### src/rtl/alu_cmd_sequencer_pkg.sv
// Shared types and constants for the ALU command sequencer: instruction layout,
// sequencer states and the opcode values understood by the ALU decoder.
package alu_seq_pkg;

  localparam int INSTR_W  = 48;

  localparam int OPC_MSB  = 47;
  localparam int OPC_LSB  = 44;
  localparam int SEL_BIT  = 43;
  localparam int BSEL_MSB = 42;
  localparam int BSEL_LSB = 41;
  localparam int ADR_MSB  = 40;
  localparam int ADR_LSB  = 35;
  localparam int END_BIT  = 34;
  localparam int RSV_MSB  = 33;
  localparam int RSV_LSB  = 32;
  localparam int A_MSB    = 31;
  localparam int A_LSB    = 0;

  typedef enum logic [2:0] {
    IDLE  = 3'd0,
    FETCH = 3'd1,
    ISSUE = 3'd2,
    HOLD  = 3'd3,
    DONE  = 3'd4
  } seq_state_t;

  localparam logic [3:0] OP_ADD  = 4'b0000;
  localparam logic [3:0] OP_SUB  = 4'b0001;
  localparam logic [3:0] OP_MULT = 4'b0010;
  localparam logic [3:0] OP_ADDI = 4'b0111;

endpackage

### src/rtl/alu_cmd_sequencer_imem.sv
// Program store: DEPTH x INSTR_W RAM, one write port, registered read port.
// The read register clears on reset so the command fields start at zero.
module alu_seq_imem
  import alu_seq_pkg::*;
#(
  parameter int DEPTH = 64,
  localparam int AW = $clog2(DEPTH)
) (
  input  logic               clk,
  input  logic               reset,
  input  logic               wr_en,
  input  logic [AW-1:0]      wr_addr,
  input  logic [INSTR_W-1:0] wr_data,
  input  logic               rd_en,
  input  logic [AW-1:0]      rd_addr,
  output logic [INSTR_W-1:0] rd_data
);

  logic [INSTR_W-1:0] mem [DEPTH];

  always_ff @(posedge clk) begin
    if (wr_en) begin
      mem[wr_addr] <= wr_data;
    end
  end

  // Only updates on a fetch, so the issued fields stay stable through ISSUE and HOLD.
  always_ff @(posedge clk) begin
    if (reset) begin
      rd_data <= '0;
    end else if (rd_en) begin
      rd_data <= mem[rd_addr];
    end
  end

endmodule

### src/rtl/alu_cmd_sequencer.sv
// Issues a stored ALU program one command at a time over valid/ready with a hold window.
// Build option SEQ_LOOP_EN adds loop_count to repeat the program loop_count+1 times.
module alu_cmd_sequencer
  import alu_seq_pkg::*;
#(
  parameter int DEPTH       = 64,
  parameter int HOLD_CYCLES = 2,
  localparam int AW = $clog2(DEPTH)
) (
  input  logic               clk,
  input  logic               reset,
  input  logic               start,
  input  logic               abort,
`ifdef SEQ_LOOP_EN
  input  logic [7:0]         loop_count,
`endif
  input  logic               pw_en,
  input  logic [AW-1:0]      pw_addr,
  input  logic [INSTR_W-1:0] pw_data,
  output logic               pw_err,
  output logic               busy,
  output logic               done,
  output logic [AW-1:0]      pc,
  output logic               cmd_valid,
  input  logic               cmd_ready,
  output logic [3:0]         opcode,
  output logic               sel,
  output logic [1:0]         bsel,
  output logic [5:0]         adr,
  output logic [31:0]        A
);

  localparam int HW = (HOLD_CYCLES > 1) ? $clog2(HOLD_CYCLES) : 1;

  seq_state_t         state_q;
  seq_state_t         state_d;
  logic [HW-1:0]      hold_cnt;
  logic [INSTR_W-1:0] instr;
  logic               rd_en;
  logic               wr_ok;
  logic               hold_last;
  logic               prog_end;
  logic               more_loops;
  logic               unused_rsv;

  alu_seq_imem #(.DEPTH(DEPTH)) u_imem (
    .clk     (clk),
    .reset   (reset),
    .wr_en   (pw_en && wr_ok),
    .wr_addr (pw_addr),
    .wr_data (pw_data),
    .rd_en   (rd_en),
    .rd_addr (pc),
    .rd_data (instr)
  );

  assign opcode     = instr[OPC_MSB:OPC_LSB];
  assign sel        = instr[SEL_BIT];
  assign bsel       = instr[BSEL_MSB:BSEL_LSB];
  assign adr        = instr[ADR_MSB:ADR_LSB];
  assign A          = instr[A_MSB:A_LSB];
  assign unused_rsv = ^instr[RSV_MSB:RSV_LSB];

  assign hold_last  = (hold_cnt == HW'(HOLD_CYCLES - 1));
  // The last physical entry ends the pass even without END: no wrap-around.
  assign prog_end   = instr[END_BIT] || (pc == AW'(DEPTH - 1));

`ifdef SEQ_LOOP_EN
  logic [7:0] loop_rem;
  assign more_loops = (loop_rem != 8'd0);
`else
  assign more_loops = 1'b0;
`endif

  always_ff @(posedge clk) begin
    if (reset) begin
      state_q <= IDLE;
    end else begin
      state_q <= state_d;
    end
  end

  always_comb begin
    state_d = state_q;
    if (abort) begin
      state_d = IDLE;
    end else begin
      case (state_q)
        IDLE:    if (start) state_d = FETCH;
        FETCH:   state_d = ISSUE;
        ISSUE:   if (cmd_ready) state_d = HOLD;
        HOLD:    if (hold_last) state_d = (prog_end && !more_loops) ? DONE : FETCH;
        DONE:    state_d = IDLE;
        default: state_d = IDLE;
      endcase
    end
  end

  always_comb begin
    busy      = (state_q != IDLE);
    done      = (state_q == DONE);
    cmd_valid = (state_q == ISSUE);
    rd_en     = (state_q == FETCH);
    wr_ok     = (state_q == IDLE) || (state_q == DONE);
  end

  always_ff @(posedge clk) begin
    if (reset) begin
      pc       <= '0;
      hold_cnt <= '0;
      pw_err   <= 1'b0;
`ifdef SEQ_LOOP_EN
      loop_rem <= 8'd0;
`endif
    end else begin
      pw_err <= pw_en && !wr_ok;
      if (!abort) begin
        case (state_q)
          IDLE: begin
            if (start) begin
              pc <= '0;
`ifdef SEQ_LOOP_EN
              loop_rem <= loop_count;
`endif
            end
          end
          ISSUE: hold_cnt <= '0;
          HOLD: begin
            if (!hold_last) begin
              hold_cnt <= hold_cnt + HW'(1);
            end else if (!prog_end) begin
              pc <= pc + AW'(1);
            end else if (more_loops) begin
              pc <= '0;
`ifdef SEQ_LOOP_EN
              loop_rem <= loop_rem - 8'd1;
`endif
            end
          end
          default: ;
        endcase
      end
    end
  end

endmodule
### config.mk
export PLATFORM = ihp-sg13g2
export DESIGN_NAME = alu_cmd_sequencer
export DESIGN_NICKNAME = d
export VERILOG_FILES = /design/src/rtl/alu_cmd_sequencer_pkg.sv /design/src/rtl/alu_cmd_sequencer_imem.sv /design/src/rtl/alu_cmd_sequencer.sv
export SDC_FILE = /design/constraint.sdc
export NUM_CORES = 2
export LEC_CHECK = 0
export BUFFER_PORTS_ARGS = -buffer_cell sg13g2_buf_2
export CAP_MARGIN = 0
export CORE_MARGIN = 18
export CORE_UTILIZATION = 55
export DETAILED_ROUTE_END_ITERATION = 12
export PLACE_DENSITY = 0.77
export SETUP_SLACK_MARGIN = 0.02
export SYNTH_ARGS = -nofsm -noshare
export SYNTH_HDL_FRONTEND = slang
export SYNTH_SLANG_ARGS = --single-unit
### constraint.sdc
create_clock -name clk -period 1.5 [get_ports clk]
set_input_delay 0.225 -clock clk [delete_from_list [all_inputs] [get_ports clk]]
set_output_delay 0.225 -clock clk [all_outputs]
set_load 0.05 [all_outputs]
* Word-level counts from Yosys, hierarchy flattened
Memories as Yosys holds them, arrays and structs flattened. A register that Yosys moved wholly into a read port is not among the register bits.
Index checks and enable logic that the tools add are counted.
** Storage, ports and cells
- Output and inout port bits :: 55
- Memories kept :: 1
- Logic and storage cells :: 43
- Bits of input ports :: 60
- Bits in latches :: 0
- Flip-flop bits (word level) :: 11
- Bits in writable memories :: 3072
- Bits in read-only memories :: 0
** Operators by class
- Mux-type cells :: 13
- Shift-type cells :: 0
- Magnitude comparators :: 0
- Bitwise gates (word level) :: 1
- Multiply operators :: 0
- Div/mod/pow operators :: 0
- Add/subtract/negate cells :: 2
- Reductions and logical operators :: 13
- Equality and inequality tests :: 9
** Memory list
- u_imem.mem :: depth 64, bits a word 48, read ports 1, clocked after memory_dff 1, write ports 1, line alu_cmd_sequencer_imem.sv:19 : logic [INSTR_W-1:0] mem [DEPTH];
** Operators with widths (number)
- 6-bit 2-to-1 mux :: 3
- 3-bit 2-to-1 mux :: 4
- 3-bit one-hot mux with 4 select lines :: 1
- 6-bit one-hot mux with 2 select lines :: 1
- 6-bit by 1-bit adder with 6-bit output (second input constant) :: 1
- 3-bit by 2-bit == test with 1-bit output (second input constant) :: 2
- 6-bit == test (second input constant) :: 1
- 2-bit inequality test (second input constant) :: 3
- 5-bit AND reduction :: 1
- 2-bit nonzero test :: 2
- 3-bit by 1-bit == test with 1-bit output (second input constant) :: 1
- 3-bit == test (second input constant) :: 1
- 3-bit zero test :: 1
- 1-bit 2-to-1 mux :: 3
- 3-bit AND reduction :: 1
- 3-bit nonzero test :: 1
- 1-bit logical AND :: 2
- 1-bit logical OR :: 2
- 2-bit by 1-bit inequality test with 1-bit output (second input constant) :: 1
- 1-bit one-hot mux with 2 select lines :: 1
- 2-bit AND reduction :: 1
- 2-bit OR reduction :: 1
- 1-bit adder (second input constant) :: 1
- 1-bit zero test :: 1
- 1-bit inverter :: 1

* Depth between registers and ports, before layout
- Depth after elaboration :: 5
- Gate-level depth with buffers :: 12
- Gate-level depth less buffers :: 6

* Hierarchy
A second synthesis with hierarchy kept.
** Unflattened totals
- Cell total of the unflattened synthesis :: 9006
- Area, all modules :: 268966.6 um^2
** By module, submodules not included
- alu_seq_imem :: instances 1, area each 267725.5 um^2, seq. area each 152845.1 um^2, cells each 8923
- alu_cmd_sequencer :: instances 1, area each 1241.0 um^2, seq. area each 538.9 um^2, cells each 83

* Worst setup path before layout
No wires, ideal clock.
- Path kind :: register to register
- From :: register pc[0]
- To :: register u_imem.rd_data[0] (read register of u_imem.mem)
- Data required time :: 1378 ps
- Slack :: -52 ps
- Path buffers :: 4
- Setup time :: 122 ps
- Cell stages (with the launch flop) :: 9
- Period minus slack after synthesis :: 1552 ps
- Data arrival time :: 1430 ps
- Cells stage by stage :: dfrbpq_1 > buf_8 > buf_8 > buf_8 > buf_2 > mux4_1 > mux4_1 > a22oi_1 > nand2_1
** RTL lines
- from (decl) :: line alu_cmd_sequencer.sv:23 : output logic [AW-1:0] pc,
- from (signal assigned) :: line alu_cmd_sequencer.sv:132 : pc <= pc + AW'(1);
- to (decl) :: line alu_cmd_sequencer_imem.sv:16 : output logic [INSTR_W-1:0] rd_data

* Worst setup path after layout
- From :: register state_q[0]
- To :: memory u_imem.mem[35][3]
** On the way
- Word-level cells in the longest chain between the ends :: 5
- Elaborated cells between the ends (all ways) :: 6
- Those cells by class :: eq/ne (1); mux (2); reduce/logical (3)
** RTL lines
- from (decl) :: line alu_cmd_sequencer.sv:35 : seq_state_t state_q;
- from (signal assigned) :: line alu_cmd_sequencer.sv:79 : state_q <= state_d;
- 3-bit == test / 3-bit zero test (equally long branches) :: line alu_cmd_sequencer.sv:104 : wr_ok = (state_q == IDLE) || (state_q == DONE);
- 1-bit logical OR * :: line alu_cmd_sequencer.sv:104
- 1-bit logical AND * :: line alu_cmd_sequencer.sv:49 : .wr_en (pw_en && wr_ok),
- 1-bit 2-to-1 mux * :: line alu_cmd_sequencer_imem.sv:22 : if (wr_en) begin
- 1-bit 2-to-1 mux (not written as such) * :: line alu_cmd_sequencer_imem.sv:23 : mem[wr_addr] <= wr_data;
- to (decl) :: line alu_cmd_sequencer_imem.sv:19
Mark *: on every way between the ends. The rest lies on a longest branch, timed or not.

==> impl_metrics.ini <==
[worst_setup_path]
r2r_setup_slack_ps = -330
cp_cell_sequence = nor2_2 > nand2_2 > inv_4 > buf_8 > nand3_1 > buf_8 > nor2_2 > buf_8 > buf_16 > buf_16 > mux2_1
path_buf_inv = 6
rr_worst_depth = 11
crit_path_start_kind = flip-flop
crit_fanout = 8
worstPathRequired_ps = 1850
rr_startpoint = state_q[0]
cpMaxStageDelayCell = nor2_2
cp_common_cell = buf_8
path_class = flip-flop to flip-flop
reg2reg_to = u_imem.mem[35][3]
slowest_delay_ps = 230
worstSetupEndpointType = flip-flop
crit_family = simple AND/OR/NAND/NOR gates
crit_arrival_ps = 2170

[grt]
grt_util_all_layers_pct = 14.3
antenna_found_initial = 16
grt_pass1_wl_um = 841000
grt_max_degree = 17
first_global_vias = 92000
grt-ovfl-total = 0

[floorplanning]
rows = 180
chipWidth_um = 721
taps = 0
start_util_pct = 55.4
die_area_mm2 = 0.520
fp.dieH_um = 721
boundaryPins = 115
core_area_mm2 = 0.466

[route]
wl_metal4_um = 24600
wl_per_cell_um = 44.9
drt_wl_total_um = 611000
dr.pass1.iters = 5
postRouteAntennaNets = 0
viasPerCell = 6.50
drc = 0
drt_iter0_drc = 5633
dr.max_layer_used = Metal5
vias = 88400
wirelength_metal2_um = 307000
route.metal3.wl_um = 278000

[place]
place_ws_ps = -606
dp_hpwl_um = 451000
place.gp.congestion = 0.495
place_area_mm2 = 0.293
port_buffers = 112
dpl.cell_count = 12800

[timing]
max_freq_ghz = 0.548
period_share_pct = 122
period_minus_slack_ps = 1830
slew_violations = 0
fin_skew_ps = 13.5
fin_tns_setup_ps = -524460
slew_headroom_pct = 77.6
whs_ps = 221
fin_ws_ps = -326
drv_fanout = 2
finalSetupViolations = 2984
hold_violations = 0
worst_slew_pin_slew_ps = 561
rsz0062_at_grt = true

[clocking]
clk_pin_slew_worst_paths_ps = 20
htreeDepth = 6
clk_latency_ps = 480
cts_root_buf = buf_16
cts_tree = built
cts_sinks = 3001
cts_inserted_buffers = 457
clockBufferDepth = 4

[power_and_ir_drop]
max-vdd-ir-drop_mv = 27.2
power_leakage_nw = 12000
power.density_mw_per_mm2 = 633
power_mw = 207

[finish]
nets = 13600
drive_gt1_share_pct = 15.3
fin_util_pct = 70.2
fin_area_mm2 = 0.327
final_cell_count_no_fill = 13600
area_delta_synth_final_pct = 26.8

[yosys]
ys_ff_latch = 3001
synth_area_mm2 = 0.258
synth_common_cells = 3,084 x mux2_1, 3,001 x dfrbpq_1, 781 x mux4_1, 436 x buf_1, 337 x buf_8
synth_top_cell_by_area = dfrbpq_1
yosys_warnings = 1
yosysMostFrequentCell = mux2_1
synth_top_area_share_pct = 57.0
synth-main-ff-cell = dfrbpq_1
seq_area_frac_synth_pct = 57.0
synth_cell_types = 39
synth_cells = 8851
postSynthAreaPerCell_um2 = 29.2
synth_area_leaders = dfrbpq_1 57%, mux2_1 22%, mux4_1 12%

[min_path]
hp-class = input port to flip-flop
min_to = u_imem.mem[47][36]
hold_start = pw_data[36]
whs_path_depth = 3

[job]
drv_cap = 0

[outcome]
status = finished, violations left
violations = fanout limit, setup timing
[how the worst max path moves through the flow]
stage	startpoint	endpoint	slack (ps)	depth (start not counted)
5_1_grt	state_q[0]	u_imem.mem[51][14]	-380	10
3_5_place_dp	state_q[1]	u_imem.rd_data[22]	-610	11
4_1_cts	state_q[1]	u_imem.mem[19][2]	-230	10
2_1_floorplan	pc[1]	u_imem.rd_data[0]	50	8
3_3_place_gp	state_q[1]	u_imem.rd_data[22]	-580	11
6_report	state_q[0]	u_imem.mem[35][3]	-330	11
[worst register-to-register path: stages, from the launching register on]
cell and delay [ps]:
dfrbpq_2 190, nor2_2 230, nand2_2 170, inv_4 60, buf_8 80, nand3_1 180
buf_8 150, nor2_2 120, buf_8 160, buf_16 110, buf_16 80, mux2_1 160
[layout make-up]
| type | count | area, um^2 |
|---|---|---|
| fillers | 17300 | 139000 |
| clock inverters | 1 | 5.44 |
| repair buffers | 2343 | 42300 |
| inverters | 22 | 131 |
| tie cells | 3001 | 21800 |
| clock buffers | 466 | 21100 |
| multi-input cells | 4762 | 94700 |
| diodes | 4 | 21.8 |
| flip-flops and latches | 3001 | 147000 |
[power by group]
part           internal [mW]  switching (mW)
registers                121            3.74
logic                   7.44            4.97
clock network           45.2            24.3
total                    174            33.0
[layer usage]
layer	track usage (%)	vias up
Metal1	-	42400
Metal2	33.0	43200
Metal3	24.2	2654
Metal4	0.654	78
Metal5	0	-
[timing repair]
| item | 4_1_cts | 5_1_grt |
|---|---|---|
| endpoints found under the hold margin | 386 | 0 |
| setup buffers | 120 | 209 |
| pin swaps | 118 | 98 |
| endpoints found under the setup margin | 2843 | 2999 |
| gates resized for setup | 441 | 433 |
| hold buffers | 46 | 0 |
[cell families (layout without fill, tap and decap cells)]
family                 after synthesis  in the layout  share of synthesized area, %
other                                1           3005                       0.00281
AO/OA/AOI/OAI                      294            294                          1.11
multiplexers                      3865           3865                          33.2
AND/OR/NAND/NOR                    603            603                          2.10
flip-flops                        3001           3001                          57.0
buffers and inverters             1087           2832                          6.59
[sequential cells by signal, indices dropped and copies added (netlist names)]
| register | count |
|---|---|
| pc | 6 |
| state_q | 3 |
| u_imem.rd_data | 46 |
| u_imem.mem | 2944 |
| pw_err | 1 |
| hold_cnt | 1 |
[cell usage in the layout, fill, tap and decap left out, drive strengths merged, types with 9 or more instances in the layout]
master,netlist,final
mux2,3084,3084
nand2,87,87
a22oi,39,39
tiehi,1,3001
inv,22,23
buf,1065,2763
dfrbpq,3001,3001
or4,9,9
nor4,37,37
nand4,23,23
nor2b,19,19
a221oi,23,23
nand2b,94,94
a21oi,72,72
mux4,781,781
and2,45,45
o21ai,157,157
nand3,25,25
nor3,49,49
dlygate4sd3,0,46
nor2,199,199
Power figures use the tool's default switching activity.
